### src/rtl/mem_access_ctrl_pkg.sv
// rtl/mem_access_ctrl_pkg.sv - opcode encodings, FSM states, lane enables and op-class helpers
package mem_access_ctrl_pkg;

  localparam logic [5:0] OP_LB  = 6'h20;
  localparam logic [5:0] OP_LH  = 6'h21;
  localparam logic [5:0] OP_LW  = 6'h23;
  localparam logic [5:0] OP_LBU = 6'h24;
  localparam logic [5:0] OP_LHU = 6'h25;
  localparam logic [5:0] OP_SB  = 6'h28;
  localparam logic [5:0] OP_SH  = 6'h29;
  localparam logic [5:0] OP_SW  = 6'h2b;

  typedef enum logic [1:0] {
    ST_IDLE = 2'd0,
    ST_REQ  = 2'd1,
    ST_WAIT = 2'd2,
    ST_DONE = 2'd3
  } state_t;

  // Big-endian lanes: bit 3 is byte offset 0 (data bits 31:24).
  localparam logic [3:0] BE_NONE = 4'b0000;
  localparam logic [3:0] BE_B0   = 4'b1000;
  localparam logic [3:0] BE_B1   = 4'b0100;
  localparam logic [3:0] BE_B2   = 4'b0010;
  localparam logic [3:0] BE_B3   = 4'b0001;
  localparam logic [3:0] BE_H0   = 4'b1100;
  localparam logic [3:0] BE_H1   = 4'b0011;
  localparam logic [3:0] BE_W    = 4'b1111;

  function automatic logic is_load(input logic [5:0] op);
    return op inside {OP_LB, OP_LH, OP_LW, OP_LBU, OP_LHU};
  endfunction

  function automatic logic is_store(input logic [5:0] op);
    return op inside {OP_SB, OP_SH, OP_SW};
  endfunction

  function automatic logic is_aligned(input logic [5:0] op, input logic [1:0] off);
    case (op)
      OP_LH, OP_LHU, OP_SH: return ~off[0];
      OP_LW, OP_SW:         return (off == 2'b00);
      default:              return 1'b1;
    endcase
  endfunction

endpackage

### src/rtl/mem_access_ctrl_store_lane_steer.sv
// rtl/mem_access_ctrl_store_lane_steer.sv - combinational big-endian store data/byte-enable steering
module store_lane_steer
  import mem_access_ctrl_pkg::*;
(
  input  logic [5:0]  i_opcode,
  input  logic [1:0]  i_offset,
  input  logic [31:0] i_wdata,
  output logic [31:0] o_din,
  output logic [3:0]  o_we
);

  always_comb begin
    o_din = i_wdata;
    o_we  = BE_NONE;
    case (i_opcode)
      OP_SB: begin
        o_din = {4{i_wdata[7:0]}};
        case (i_offset)
          2'd0:    o_we = BE_B0;
          2'd1:    o_we = BE_B1;
          2'd2:    o_we = BE_B2;
          default: o_we = BE_B3;
        endcase
      end
      OP_SH: begin
        o_din = {2{i_wdata[15:0]}};
        o_we  = i_offset[1] ? BE_H1 : BE_H0;
      end
      OP_SW:   o_we = BE_W;
      default: o_we = BE_NONE;
    endcase
  end

endmodule

### src/rtl/mem_access_ctrl.sv
// rtl/mem_access_ctrl.sv - MEM-stage load/store sequencer onto a single-ported data cache
// Optional perf counters under MEM_ACCESS_CTRL_PERF_EN.
module mem_access_ctrl
  import mem_access_ctrl_pkg::*;
#(
  parameter int WAIT_LIMIT = 255,
  parameter int ADDR_W     = 32
) (
  input  logic              clk,
  input  logic              rst,
  input  logic              req_valid,
  input  logic [5:0]        req_opcode,
  input  logic [ADDR_W-1:0] req_addr,
  input  logic [31:0]       req_wdata,
  output logic              stall,
  output logic              dcache_req_valid,
  input  logic              dcache_req_ready,
  output logic [ADDR_W-1:0] dcache_addr,
  output logic [3:0]        dcache_we,
  output logic [31:0]       dcache_din,
  input  logic              dcache_resp_valid,
  input  logic [31:0]       dcache_dout,
  output logic              wb_valid,
  output logic [5:0]        wb_opcode,
  output logic [1:0]        wb_byte_offset,
  output logic [31:0]       wb_data_raw,
  output logic              misalign,
  output logic              bus_error
`ifdef MEM_ACCESS_CTRL_PERF_EN
  ,
  output logic [31:0]       perf_stall_cycles,
  output logic [31:0]       perf_accesses
`endif
);

  state_t            r_state;
  logic [5:0]        r_opcode;
  logic [ADDR_W-1:0] r_addr;
  logic [31:0]       r_din;
  logic [3:0]        r_we;
  logic [31:0]       r_data_raw;
  logic [7:0]        r_cnt;
  logic              r_req_valid;
  logic              r_wb_valid;
  logic              r_bus_error;

  logic [31:0] w_din;
  logic [3:0]  w_we;
  logic        w_mem_op;
  logic        w_aligned;
  logic        w_accept;

  store_lane_steer u_steer (
    .i_opcode (req_opcode),
    .i_offset (req_addr[1:0]),
    .i_wdata  (req_wdata),
    .o_din    (w_din),
    .o_we     (w_we)
  );

  assign w_mem_op  = is_load(req_opcode) | is_store(req_opcode);
  assign w_aligned = is_aligned(req_opcode, req_addr[1:0]);
  assign w_accept  = (r_state == ST_IDLE) && req_valid && w_mem_op && w_aligned;

  assign stall    = w_accept || (r_state == ST_REQ) || (r_state == ST_WAIT);
  assign misalign = (r_state == ST_IDLE) && req_valid && w_mem_op && !w_aligned;

  assign dcache_req_valid = r_req_valid;
  assign dcache_addr      = {r_addr[ADDR_W-1:2], 2'b00};
  assign dcache_we        = r_we;
  assign dcache_din       = r_din;
  assign wb_valid         = r_wb_valid;
  assign wb_opcode        = r_opcode;
  assign wb_byte_offset   = r_addr[1:0];
  assign wb_data_raw      = r_data_raw;
  assign bus_error        = r_bus_error;

  always_ff @(posedge clk) begin
    if (rst) begin
      r_state     <= ST_IDLE;
      r_opcode    <= '0;
      r_addr      <= '0;
      r_din       <= '0;
      r_we        <= '0;
      r_data_raw  <= '0;
      r_cnt       <= '0;
      r_req_valid <= 1'b0;
      r_wb_valid  <= 1'b0;
      r_bus_error <= 1'b0;
    end else begin
      r_wb_valid  <= 1'b0;
      r_bus_error <= 1'b0;
      case (r_state)
        ST_IDLE: begin
          if (w_accept) begin
            r_opcode    <= req_opcode;
            r_addr      <= req_addr;
            r_din       <= w_din;
            r_we        <= w_we;
            r_data_raw  <= '0;
            r_req_valid <= 1'b1;
            r_state     <= ST_REQ;
          end
        end
        ST_REQ: begin
          if (dcache_req_ready) begin
            r_req_valid <= 1'b0;
            r_cnt       <= '0;
            if (is_store(r_opcode)) begin
              r_wb_valid <= 1'b1;
              r_state    <= ST_DONE;
            end else begin
              r_state <= ST_WAIT;
            end
          end
        end
        ST_WAIT: begin
          r_cnt <= r_cnt + 8'd1;
          // A response in the final allowed cycle beats the timeout.
          if (dcache_resp_valid) begin
            r_data_raw <= dcache_dout;
            r_wb_valid <= 1'b1;
            r_state    <= ST_DONE;
          end else if (r_cnt == 8'(WAIT_LIMIT - 1)) begin
            r_data_raw  <= '0;
            r_bus_error <= 1'b1;
            r_wb_valid  <= 1'b1;
            r_state     <= ST_DONE;
          end
        end
        default: r_state <= ST_IDLE;
      endcase
    end
  end

`ifdef MEM_ACCESS_CTRL_PERF_EN
  logic [31:0] r_perf_stall;
  logic [31:0] r_perf_acc;

  always_ff @(posedge clk) begin
    if (rst) begin
      r_perf_stall <= '0;
      r_perf_acc   <= '0;
    end else begin
      if (stall)      r_perf_stall <= r_perf_stall + 32'd1;
      if (r_wb_valid) r_perf_acc   <= r_perf_acc + 32'd1;
    end
  end

  assign perf_stall_cycles = r_perf_stall;
  assign perf_accesses     = r_perf_acc;
`endif

endmodule

### config.mk
export PLATFORM = asap7
export DESIGN_NAME = mem_access_ctrl
export DESIGN_NICKNAME = d
export VERILOG_FILES = /design/src/rtl/mem_access_ctrl_pkg.sv /design/src/rtl/mem_access_ctrl_store_lane_steer.sv /design/src/rtl/mem_access_ctrl.sv
export SDC_FILE = /design/constraint.sdc
export NUM_CORES = 1
export LEC_CHECK = 0
export BUFFER_PORTS_ARGS = -buffer_cell BUFx4_ASAP7_75t_R
export CORE_ASPECT_RATIO = 0.8
export CORE_UTILIZATION = 47
export CORNER = BC
export CTS_BUF_LIST = BUFx4_ASAP7_75t_R BUFx8_ASAP7_75t_R
export DETAILED_ROUTE_END_ITERATION = 16
export PLACE_DENSITY = 0.79
export RECOVER_POWER = 100
export SLEW_MARGIN = 40
export SYNTH_ARGS = -nofsm -noshare
export SYNTH_HDL_FRONTEND = slang
export SYNTH_SLANG_ARGS = --single-unit
### constraint.sdc
# times in ps, capacitances in fF
create_clock -name clk -period 220 [get_ports clk]
set_input_delay 33 -clock clk [delete_from_list [all_inputs] [get_ports clk]]
set_output_delay 33 -clock clk [all_outputs]
set_load 0.5 [all_outputs]
### asap7_excerpts/config.mk
# From asap7/config.mk (excerpt)
# The design's config.mk overrides what is set with ?=.
export DONT_USE_CELLS          = *x1p*_ASAP7* *xp*_ASAP7*
export DONT_USE_CELLS          += SDF* ICG*
export IO_PLACER_H             ?= M4
export IO_PLACER_V             ?= M5
export MIN_ROUTING_LAYER       ?= M2
export MIN_CLK_ROUTING_LAYER   ?= M4
export MAX_ROUTING_LAYER       ?= M7
### asap7_excerpts/tech.lef
# From asap7/lef/asap7_tech_1x_201209.lef (excerpt)
LAYER M2
  TYPE ROUTING ;
  DIRECTION HORIZONTAL ;
  WIDTH 0.018 ;
  PITCH 0.045 0.036 ;
END M2
LAYER M3
  TYPE ROUTING ;
  DIRECTION VERTICAL ;
  PITCH 0.036 ;
  WIDTH 0.018 ;
END M3
LAYER M4
  TYPE ROUTING ;
  DIRECTION HORIZONTAL ;
  PITCH 0.048 ;
  WIDTH 0.024 ;
END M4
LAYER M5
  TYPE ROUTING ;
  DIRECTION VERTICAL ;
  PITCH 0.048 ;
  WIDTH 0.024 ;
END M5
LAYER M6
  TYPE ROUTING ;
  DIRECTION HORIZONTAL ;
  PITCH 0.064 ;
  WIDTH 0.032 ;
END M6
LAYER M7
  TYPE ROUTING ;
  DIRECTION VERTICAL ;
  PITCH 0.064 ;
  WIDTH 0.032 ;
  TYPE ROUTING ;
  DIRECTION VERTICAL ;
END M7
# From asap7/lef/asap7sc7p5t_28_R_1x_220121a.lef (excerpt)
SITE asap7sc7p5t
  CLASS CORE ;
  SIZE 0.054 BY 0.270 ;
END asap7sc7p5t
### asap7_excerpts/setRC.tcl
# From asap7/setRC.tcl (excerpt)
# Resistance in kohm and capacitance in fF, per um of wire. Final timing uses extracted values instead.
set_layer_rc -layer M2 -resistance 4.62311E-02 -capacitance 1.84542E-01
set_layer_rc -layer M3 -resistance 3.63251E-02 -capacitance 1.53955E-01
set_layer_rc -layer M4 -resistance 2.03083E-02 -capacitance 1.89434E-01
set_layer_rc -layer M5 -resistance 1.93005E-02 -capacitance 1.71593E-01
set_layer_rc -layer M6 -resistance 1.18619E-02 -capacitance 1.76146E-01
set_layer_rc -layer M7 -resistance 1.25311E-02 -capacitance 1.47030E-01
set_wire_rc -signal -resistance 3.23151E-02 -capacitance 1.73323E-01
set_wire_rc -clock -resistance 5.13971E-02 -capacitance 1.44549E-01
### asap7_excerpts/cells.lib
/* An excerpt, not the whole library; the values are those that the flow read. It holds, for a
   selection of cell families, the type with the most instances after synthesis of run 1. It also
   covers part of the worst setup path after layout of run 1. Some of that path's arcs have their
   delay table, in full. All files have the units and conditions of the first. Everything else is
   left out. */
/* asap7/lib/NLDM/asap7sc7p5t_INVBUF_RVT_FF_nldm_220122.lib.gz */
library (asap7sc7p5t_INVBUF_RVT_FF_nldm_211120) {
  delay_model : table_lookup;
  capacitive_load_unit (1,ff);
  leakage_power_unit : "1pW";
  time_unit : "1ps";
  voltage_unit : "1V";
  nom_temperature : 0;
  nom_voltage : 0.77;
  operating_conditions (PVT_0P77V_0C) {
    process : 1;
    temperature : 0;
    voltage : 0.77;
  }
  cell (INVx1_ASAP7_75t_R) {
    area : 0.04374;
    leakage_power () {
      value : 32.6162;
    }
    pin (Y) {
      direction : output;
      function : "!A";
      max_capacitance : 46.08;
    }
    pin (A) {
      direction : input;
      capacitance : 0.683716;
    }
  }
}
/* asap7/lib/NLDM/asap7sc7p5t_OA_RVT_FF_nldm_211120.lib.gz */
library (asap7sc7p5t_OA_RVT_FF_nldm_211120) {
  lu_table_template (delay_template_7x7_x1) {
    variable_1 : input_net_transition;
    variable_2 : total_output_net_capacitance;
  }
  cell (OA211x2_ASAP7_75t_R) {
    area : 0.11664;
    leakage_power () {
      value : 109.87;
    }
    pin (Y) {
      direction : output;
      function : "(A1 * B * C) + (A2 * B * C)";
      max_capacitance : 92.16;
      timing () {
        related_pin : "A1";
        timing_sense : positive_unate;
        timing_type : combinational;
        cell_rise (delay_template_7x7_x1) {
          index_1 ("5, 10, 20, 40, 80, 160, 320");
          index_2 ("1.44, 2.88, 5.76, 11.52, 23.04, 46.08, 92.16");
          values ( \
            "19.359, 22.2435, 27.0076, 35.3296, 50.8627, 81.2559, 141.809", \
            "20.7787, 23.5675, 28.3545, 36.6793, 52.2151, 82.6145, 143.169", \
            "23.5121, 26.3686, 31.1376, 39.4683, 55.003, 85.4034, 145.958", \
            "28.0014, 30.8976, 35.7234, 44.0786, 59.5893, 89.9978, 150.557", \
            "33.9644, 36.8678, 41.6748, 50.0743, 65.5818, 96.2303, 156.845", \
            "41.4382, 44.5349, 49.4355, 57.8493, 73.4317, 103.985, 165.014", \
            "50.4811, 53.9209, 59.2136, 67.7377, 83.2293, 113.633, 174.25" \
          );
        }
      }
    }
    pin (A1) {
      direction : input;
      capacitance : 0.541166;
    }
    pin (A2) {
      direction : input;
      capacitance : 0.570419;
    }
    pin (B) {
      direction : input;
      capacitance : 0.437017;
    }
    pin (C) {
      direction : input;
      capacitance : 0.447261;
    }
  }
}
/* asap7/lib/NLDM/asap7sc7p5t_SIMPLE_RVT_FF_nldm_211120.lib.gz */
library (asap7sc7p5t_SIMPLE_RVT_FF_nldm_250407) {
  lu_table_template (delay_template_7x7) {
    variable_1 : input_net_transition;
    variable_2 : total_output_net_capacitance;
  }
  cell (AND4x1_ASAP7_75t_R) {
    area : 0.10206;
    pin (Y) {
      direction : output;
      function : "(A * B * C * D)";
      max_capacitance : 46.08;
      timing () {
        related_pin : "D";
        timing_sense : positive_unate;
        timing_type : combinational;
        cell_rise (delay_template_7x7) {
          index_1 ("5, 10, 20, 40, 80, 160, 320");
          index_2 ("0.72, 1.44, 2.88, 5.76, 11.52, 23.04, 46.08");
          values ( \
            "21.5407, 24.4278, 29.2699, 37.665, 53.196, 83.5155, 143.911", \
            "22.1376, 25.022, 29.858, 38.2563, 53.791, 84.1086, 144.489", \
            "23.1777, 26.0617, 30.894, 39.2961, 54.8279, 85.1505, 145.556", \
            "24.6138, 27.5692, 32.4811, 40.9674, 56.5559, 86.8762, 147.269", \
            "26.7493, 29.7651, 34.758, 43.3363, 59.0565, 89.5232, 149.919", \
            "29.9204, 33.1069, 38.3001, 47.0652, 62.9146, 93.4259, 153.977", \
            "34.1975, 37.717, 43.3561, 52.6223, 68.9572, 99.7136, 160.329" \
          );
        }
      }
    }
    pin (A) {
      direction : input;
      capacitance : 0.65759;
    }
    pin (B) {
      direction : input;
      capacitance : 0.613859;
    }
    pin (C) {
      direction : input;
      capacitance : 0.612111;
    }
    pin (D) {
      direction : input;
      capacitance : 0.630056;
    }
  }
}
/* asap7/lib/NLDM/asap7sc7p5t_SEQ_RVT_FF_nldm_220123.lib */
library (asap7sc7p5t_SEQ_RVT_FF_nldm_220123) {
  cell (DFFHQNx1_ASAP7_75t_R) {
    area : 0.2916;
    leakage_power () {
      value : 150.698;
    }
    pin (QN) {
      direction : output;
      function : "IQN";
      max_capacitance : 46.08;
    }
    pin (CLK) {
      direction : input;
      capacitance : 0.52201;
    }
    pin (D) {
      direction : input;
      capacitance : 0.62135;
    }
    ff (IQN,IQNN) {
      clocked_on : "CLK";
      next_state : "!D";
    }
  }
}
; Word level (Yosys, flattened, before mapping)
; Cells that the tools add are included.
; Widths: inputs -> output; s select.
[totals]
register_bits = 119
input_bits = 107
output_inout_bits = 113
elab_cells = 81
[op_classes]
n_addsub = 1
eq_ne = 19
mux = 25
bitwise_logic = 3
reduce_logical = 23
[ops]
columns = op, n
row1 = $pmux 32 s2, 2
row2 = $mux 32, 3
row3 = $eq 6x6->1 const B, 11
row4 = $pmux 4 s3, 2
row5 = $pmux 8 s2, 1
row6 = $reduce_and 3->1, 3
row7 = $add 8x1->8 const B, 1
row8 = $eq 8x8->1 const B, 1
row9 = $mux 2, 4
row10 = $mux 8, 1
row11 = $mux 1, 7
row12 = $pmux 1 s2, 3
row13 = $pmux 2 s3, 1
row14 = $reduce_bool 2->1, 3
row15 = $reduce_bool 3->1, 2
row16 = $reduce_or 3->1, 2
row17 = $reduce_bool 5->1, 1
row18 = $eq 2x1->1 const B, 2
row19 = $eq 2x2->1 const B, 2
row20 = $logic_and 1x1->1, 4
row21 = $logic_not 2->1, 2
row22 = $mux 4, 1
row23 = $ne 2x2->1 const B, 2
row24 = $reduce_and 2->1, 2
row25 = 6 further kinds, 8

; Longest topological paths before layout
; Gate-level depths: netlist of run 1.
[depth]
depth_word = 7
depth_mapped = 8
depth_no_buf = 5

; Modules after synthesis
; A second synthesis of run 1 with hierarchy kept.
[hier_totals]
hier_cells = 621
area_unflattened_um2 = 79.403
[by_module_without_submodules]
columns = module, n_inst, cells_per_inst, area_per_inst_um2, seq_area_each_um2
row1 = mem_access_ctrl, 1, 522, 69.488, 34.700
row2 = store_lane_steer, 1, 99, 9.914, 0.000

; Worst setup path before layout of run 1
; No wires, ideal clock.
[synth_path]
kind = input-to-reg
from = input port req_opcode[1]
to = register r_din[24], in the netlist dcache_din[24]
setup_time_ps = 15.2
arrival_ps = 202.1
required_time_ps = 204.8
path_slack_ps = 2.8
path_stages = 8
path_buffers = 3
cell_sequence = BUFx6f AO21x1 OR5x1 OA211x2 NOR2x1 BUFx2 BUFx2 OA211x2
[synth_via]
elab_chain_cells = 6
elab_cells_between_ends = 18
cone_classes = eq/ne (8) / mux (2) / bitwise (1) / reduce/logical (7)
[synth_rtl]
columns = item, line_no
row1 = "start, declared", mem_access_ctrl.sv:12  ; input logic [5:0] req_opcode,
row2 = "$eq 6x6->1, on equally long branches", --
row3 = $reduce_bool 5->1 or $reduce_bool 3->1 (tied branches), "mem_access_ctrl_pkg.sv:31, mem_access_ctrl_pkg.sv:35"
row4 = $or 1x1->1, mem_access_ctrl.sv:61  ; assign w_mem_op = is_load(req_opcode) | is_store(req_opcode);
row5 = $logic_and 1x1->1 (2 in a row), mem_access_ctrl.sv:63  ; assign w_accept = (r_state == ST_IDLE) && req_valid && w_mem_op && w_aligned;
row6 = $reduce_and 2->1 (no source line), --
row7 = "end signal, assigned", mem_access_ctrl.sv:98  ; r_din <= w_din;
row8 = "end, declared", mem_access_ctrl.sv:39  ; logic [31:0] r_din;
; Parallel ways exist; a longest one is shown, timed or not.
; A chain may end at the register's enable or synchronous reset.

; Worst setup path after layout of run 1
[layout_path]
from = input port req_opcode[1]
to = output port stall
[layout_via]
elab_chain_cells = 7
elab_cells_between_ends = 18
cone_classes = eq/ne (8) / mux (1) / bitwise (1) / reduce/logical (8)
[layout_rtl]
columns = item, line_no
row1 = "$eq 6x6->1, on equally long branches", "mem_access_ctrl_pkg.sv:31, mem_access_ctrl_pkg.sv:39, mem_access_ctrl_pkg.sv:35"
row2 = $reduce_bool 5->1 or $reduce_bool 3->1 (tied branches), "mem_access_ctrl_pkg.sv:31, mem_access_ctrl_pkg.sv:35"
row3 = $or 1x1->1, mem_access_ctrl.sv:61
row4 = $logic_and 1x1->1, mem_access_ctrl.sv:63
row5 = $logic_and 1x1->1 *, mem_access_ctrl.sv:63
row6 = $logic_or 1x1->1 * (2 in a row), mem_access_ctrl.sv:65  ; assign stall = w_accept || (r_state == ST_REQ) || (r_state == ST_WAIT);
row7 = "end, declared", mem_access_ctrl.sv:15  ; output logic stall,
; Mark *: on every way between the ends. The rest lies on a longest branch, timed or not.

; The excerpt's cells in the synthesized netlist of run 1
[synth_cells_by_type]
columns = cell, n, area_um2
row1 = INVx1, 127, 5.555
row2 = DFFHQNx1, 119, 34.700
row3 = OA211x2, 74, 8.631
row4 = AND4x1, 4, 0.408
row5 = types not in the excerpt (20), 289, 27.454
row6 = all cells, 613, 76.749

; Cell delays on the worst setup path of the routed design of run 1
; Loads are pin plus wire capacitance. Wire resistance can move a delay away from a plain table lookup.
[layout_launch]
kind = input-to-output
port_arrival_ps = 33.0
[layout_path_arcs]
columns = cell, arc, edge_in_out, input_wire_delay_ps, in_slew_ps, output_load_fF, cell_delay_ps, out_arrival_ps
row1 = BUFx4, A->Y, fall->fall, 0.0, 0.1, 2.10, 16.7, 49.8
row2 = BUFx4f, A->Y, fall->fall, 0.2, 8.3, 8.67, 17.4, 67.4
row3 = AOI21x1, B->Y, fall->rise, 0.9, 15.6, 1.62, 13.0, 81.4
row4 = AND4x1, D->Y, rise->rise, 0.1, 16.3, 0.56, 22.2, 103.7
row5 = OA211x2, A1->Y, rise->rise, 0.0, 9.4, 6.59, 29.2, 132.9
row6 = NOR2x2, A->Y, rise->fall, 0.5, 25.7, 1.73, 12.1, 145.5
row7 = OR3x1, B->Y, fall->fall, 0.1, 12.6, 1.63, 23.9, 169.4
row8 = BUFx4f, A->Y, fall->fall, 0.3, 13.4, 0.60, 13.8, 183.5
[layout_capture]
arrival_ps = 183.6
required_time_ps = 187.0
path_slack_ps = 3.4

==> results of run 1 <==
logic make-up after synthesis:
| logic type | share of synthesized area [%] |
|---|---|
| buffers and inverters | 12.8 |
| AO/OA/AOI/OAI | 23.5 |
| AND/OR/NAND/NOR | 18.5 |
| flip-flops | 45.2 |
| other | 0.0570 |
cell usage in the layout, fill, tap and decap left out:
cell and instances:
BUFx3 27, AND2x2 36, AOI211x1 2, INVx6 6, NOR2x2 1, OR2x2 4, BUFx4f 3, OR4x1 21
DFFHQNx1 119, OA21x2 10, BUFx6f 12, INVx5 1, OR5x1 4, OR3x1 53, AND5x2 1, BUFx4 217
BUFx2 47, CKINVDCx6p67 1, BUFx12f 1, AND3x1 6, AND5x1 10, AO32x1 35, NAND2x1 5, TIELOx1 2
INVx3 1, AND2x4 1, NAND2x2 1, AO21x1 25, INVx4 5, OAI21x1 12, OA211x2 74, NOR2x1 6
AOI21x1 3, BUFx8 16, AND4x1 4, INVx1 124, INVx2 4
registers in the layout (all words and copies together), names as in the netlist:
signal and cells:
dcache_din 32, r_addr 32, wb_data_raw 32, r_cnt 8
wb_opcode 6, dcache_we 4, r_state 2, bus_error 1
dcache_req_valid 1, wb_valid 1
per-layer routing:
metal / vias up / routed length (um) / GRT usage (%)
M1: 2677 / - / -
M2: 3628 / 729 / 26.1
M3: 641 / 946 / 21.0
M4: 134 / 364 / 5.64
M5: 2 / 105 / 4.51
M6: 0 / 0 / 0
M7: - / 0 / 0
power by group through the flow:
| stage | combinational, mW | clock [mW] | sequential (mW) |
|---|---|---|---|
| 6_report | 0.279 | 0.791 | 0.861 |
| 2_1_floorplan | 0.122 | 0 | 0.886 |
| 3_5_place_dp | 0.252 | 0 | 0.887 |
| 5_1_grt | 0.290 | 0.823 | 0.861 |
| 3_3_place_gp | 0.249 | 0 | 0.887 |
| 4_1_cts | 0.272 | 0.795 | 0.861 |
worst paths after layout:
kind | slack [ps] | end | start
setup / recovery | 3 | stall | req_opcode[1]
hold / removal | 3 | r_cnt[1] | rst
setup reg to reg | 16 | dcache_din[26] | r_state[0]
hold reg to reg | 43 | dcache_we[0] | dcache_we[0]
metrics by stage:
stage                     instances  cell area [um^2]  util [%]  setup WS [ps]  TNS, ps
final                           984               110      68.2           3.43        0
after global routing            984               110      68.2          -3.23    -3.23
after detailed placement        894               101      62.3          -13.9     -346
after global placement          894               101      62.3          -12.5     -242
after CTS                       969               109      67.4          0.320        0
after floorplan                 614              76.8         -           2.75        0
cell type report:
| type | instances | share of cell area [%] |
|---|---|---|
| inverter | 127 | 5.08 |
| clock buffer | 17 | 2.63 |
| tap | 84 | 2.22 |
| multi-input combinational | 314 | 29.5 |
| tie | 2 | 0.0794 |
| clock inverter | 15 | 1.56 |
| timing repair buffer | 306 | 27.4 |
| sequential | 119 | 31.5 |
worst max-delay path, delay by kind of cell:
kind	cells	cell delay (ps)
simple gates	3	58
compound gates	2	42
buf+inv	3	48
timing repair:
action	CTS	global route
hold buffers	34	10
pin swaps	5	7
setup buffers	8	5
gates resized for setup	5	4
gates cloned	1	0
setup endpoints to repair	2	2
endpoints found under the hold margin	37	10
==> impl_metrics.ini, run 1 <==
[run_status]
status = complete, no violations

[clock_network]
clock_sinks = 119
clock-root-buffer = BUFx4
htree_levels = 4
cts_tree = built
clk_latency_ps = 57
numCtsBuffers = 17
clk_path_buf_depth = 2
path_clk_slew_ps = 13

[layout]
multi_input_area_um2 = 32.6
areaGrowthSynthToFinish_pct = 43.6
ff_latch_area_um2 = 34.7
fin_nets = 994
antenna_cells = 0
drive_above_1_share_pct = 52.1
fill_cells = 741

[floorplan]
rows = 42
io_pins = 220
dieArea_um2 = 219
chipHeight_um = 13.4
coreArea_um2 = 162
start_util_pct = 47.5
die_w_um = 16.3

[worst_hold_path]
min_path_type = input port to flip-flop
whs_path_depth = 3

[setup_path]
critical_path_class = input port to output pin
cpMostUsedCell = BUFx4f
path_max_fanout = 9
arrival_ps = 184
crit_required_ps = 187
crit_path_start_kind = input port
cp-end-kind = output pin
cpPeakStageDelay_ps = 29
worstPathCellList = BUFx4, BUFx4f, AOI21x1, AND4x1, OA211x2, NOR2x2, OR3x1, BUFx4f
crit_slowest_cell = OA211x2
r2r_cells = 7

[logic_synthesis]
synthTopCellsByCount = INVx1, DFFHQNx1, OA211x2, OR3x1, BUFx2
synthCells = 613
synth_most_common_cell = INVx1
synth_ff_type = DFFHQNx1
synth_top_area_share_pct = 45.2
async_flop_share_pct = 0
synth_area_per_cell_um2 = 0.125
synth_cell_type_count = 24
yosys_warnings = 1
synth.largest_area_cell = DFFHQNx1
syn_area_um2 = 76.7
ys_top_cells_by_area = DFFHQNx1, OA211x2, INVx1
synth-seq-cells = 119
yosysSeqAreaShare_pct = 45.2

[placed_design]
routabilityCongestion = 0.567
place.detailed.hpwl_mm = 1.52
portBuffers = 217

[global_route]
grt_pass1_vias = 6635
grt_usage_pct = 11.6
grt_pass1_wl_mm = 3.27
grt_start_max_net_pins = 61
grt_overflow_total = 0

[timing]
finalCriticalPeriod_ps = 217
worst_slew_pin_slew_ps = 124
relSlewSlack_pct = 61.2
setup_viol = 0
slew_viol_final = 0
finalHoldWorstSlack_ps = 3.01
hold_viol_final = 0
finalCritPeriodShare_pct = 98.4
fmax_mhz = 4620
rsz0062_at_grt = yes
skew_ps = 3.64

[detailed_routing]
drt-initial-drc-count = 172
routed-via-count = 7082
drc_errors = 0
wl_per_cell_um = 2.18
viasPerCell = 7.20
antenna_left = 0
drt_first_pass_iters = 4
wl_mm = 2.15

[pwr]
power_mw = 1.93
vdd_drop_max_v = 0.00692
clkPwrFrac_pct = 41.0
power_density_nw_per_um2 = 17500
p_seq_share_pct = 44.6
pwr-share-comb_pct = 14.5
p_int_mw = 1.42
power_leakage_nw = 77.7
netSwitchingFraction_pct = 26.7
p_sw_mw = 0.515

[job]
cap_violations = 0
No activity file was read; power rests on OpenSTA's default activity.
==> run 2, diff against run 1 <==
- CORE_UTILIZATION: 47 -> 48
- PLACE_DENSITY: 0.79 -> 0.82
- SYNTH_HIERARCHICAL: default -> 1
- SYNTH_MINIMUM_KEEP_SIZE: default -> 0
==> impl_metrics.ini, run 2 <==
[timing]
finalCriticalPeriod_ps = 238
slew_viol_final = 0
worst_slew_pin_slew_ps = 77.1
finalHoldWorstSlack_ps = 4.54
finalCritPeriodShare_pct = 108
setup_tns_ps = -23.8
hold_viol_final = 0
fmax_mhz = 4210
relSlewSlack_pct = 75.9
worst_slack_ps = -17.7
setup_viol = 5
skew_ps = 3.10
rsz0062_at_grt = yes

[layout]
final_cell_mix = BUFx4, INVx1, DFFHQNx1, NAND2x1, OA211x2
drive_above_1_share_pct = 51.0
fin_util_pct = 68.1
areaGrowthSynthToFinish_pct = 39.2
finish.instance_area_um2 = 111
layout_commonest_cell = BUFx4
antenna_cells = 0
fin_nets = 1008
fin_cells = 998

[global_route]
grt_start_max_net_pins = 50
grt_usage_pct = 11.1
grt_pass1_vias = 6401
grt_pass1_wl_mm = 3.11
grt_overflow_total = 0

[floorplan]
coreArea_um2 = 162
io_pins = 220
die_w_um = 16.4
dieArea_um2 = 221
chipHeight_um = 13.5
start_util_pct = 48.9
rows = 42

[setup_path]
critical_path_class = flip-flop to output pin
crit_path_start_kind = flip-flop
path_max_fanout = 3
cp-end-kind = output pin
arrival_ps = 205
crit_required_ps = 187

[detailed_routing]
wl_mm = 2.07
wl_m2_um = 702
wl_per_cell_um = 2.08
drt_first_pass_iters = 4
routed-via-count = 6864
wl_m4_um = 249
antenna_left = 0
wl_m3_um = 954
drc_errors = 0
drt-initial-drc-count = 133
viasPerCell = 6.88

[logic_synthesis]
syn_area_um2 = 79.4
synthCells = 621
synth.largest_area_cell = DFFHQNx1
ys_top_cells_by_area = DFFHQNx1, OA211x2, NAND2x1
synth_cell_type_count = 32
yosysSeqAreaShare_pct = 43.7
synth-seq-cells = 119
synth_top_area_share_pct = 43.7
synth_area_per_cell_um2 = 0.128
async_flop_share_pct = 0
synthTopCellsByCount = INVx1, DFFHQNx1, NAND2x1, OA211x2, AO21x1
synth_ff_type = DFFHQNx1
yosys_warnings = 33
synth_most_common_cell = INVx1

[run_status]
violations = setup timing
status = finished with violations

[clock_network]
path_clk_slew_ps = 12
clock-root-buffer = BUFx4
clock_sinks = 119
numCtsBuffers = 17
cts_tree = built
clk_latency_ps = 56
htree_levels = 4
clk_path_buf_depth = 2

[placed_design]
portBuffers = 217
dpl_cell_area_um2 = 101
routabilityCongestion = 0.568
dpl.cell_count = 895
place.detailed.hpwl_mm = 1.51

[pwr]
power_density_nw_per_um2 = 17400
vdd_drop_max_v = 0.00901
power_leakage_nw = 74.0

[job]
cap_violations = 0

[worst_hold_path]
min_path_type = input port to flip-flop
[run 2: cell count changes after synthesis, moves of 6 or more]
| cell | previous run | this run |
|---|---|---|
| AO21x1 | 25 | 35 |
| AND5x1 | 11 | 0 |
| AND2x2 | 37 | 12 |
| AO21x2 | 0 | 8 |
| OA31x2 | 0 | 8 |
| NAND2x1 | 6 | 80 |
| BUFx2 | 43 | 31 |
| BUFx3 | 3 | 9 |
| AND4x1 | 4 | 19 |
| OR4x1 | 21 | 2 |
| BUFx12f | 0 | 6 |
| OAI21x1 | 12 | 3 |
| OR3x1 | 53 | 8 |
[run 2: path summary, 6_finish.rpt]
kind	end	startpoint	slack, ps	depth (start not counted)
worst max-delay path	stall	r_state[1]	-18	6
worst min-delay path	dcache_din[4]	req_wdata[4]	5	2
worst max register to register	dcache_din[18]	r_state[1]	-2	8
worst min register to register	wb_opcode[5]	wb_opcode[5]	40	1
[run 2: area by class of cell]
class	instances	area (um^2)
clock inverter	9	0.627
sequential	119	34.7
fill	749	51.7
multi-input combinational	322	33.7
timing repair buffer	311	29.7
clock buffer	23	3.59
tap	84	2.45
tie	2	0.0875
inverter	128	5.64
[run 2: report_power, final]
part / total [mW] / switching, mW / leakage (nW) / internal [mW]
Combinational: 0.295 / 0.111 / 51.0 / 0.183
Sequential: 0.870 / 0.0167 / 19.6 / 0.854
Clock: 0.759 / 0.328 / 3.45 / 0.431
Total: 1.92 / 0.456 / 74.0 / 1.47
[run 2: metal layers]
| metal | up-vias | global-route usage (%) | part of all wire [%] |
|---|---|---|---|
| M7 | - | 0 | 0 |
| M6 | 0 | 0 | 0 |
| M5 | 0 | 5.81 | 8.0 |
| M4 | 181 | 4.19 | 12 |
| M3 | 556 | 21.1 | 46 |
| M2 | 3479 | 23.4 | 34 |
| M1 | 2648 | - | - |
[run 2: critical path, stage by stage, from the launching register on]
cell      delay, ps
DFFHQNx1         41
INVx2             9
OR5x1            30
AO221x2          30
BUFx6f           15
NAND3x2           8
BUFx4f           14
[run 2: through the flow]
stage / setup slack (ps) / power [mW]
after detailed placement: -2.12 / 1.16
after floorplan: 9.86 / 1.04
final: -17.7 / 1.92
after global routing: -26.2 / 1.97
after global placement: 5.46 / 1.16
after CTS: -21.6 / 1.92
[run 2: timing repair]
item / in CTS / in global routing
setup buffers: 5 / 1
endpoints found under the hold margin: 41 / 29
pin swaps: 1 / 3
endpoints found under the setup margin: 1 / 32
gates cloned: 1 / 1
resized for setup: 2 / 4
hold buffers: 35 / 29
[run 2: cell families (layout without fill, tap and decap cells)]
family,Yosys count,count (layout),synth area share [%]
buffers and inverters,180,471,14.0
AO/OA/AOI/OAI,176,176,25.4
AND/OR/NAND/NOR,144,145,16.6
flip-flops,119,119,43.7
other,1,2,0.0551
XOR/XNOR,1,1,0.202
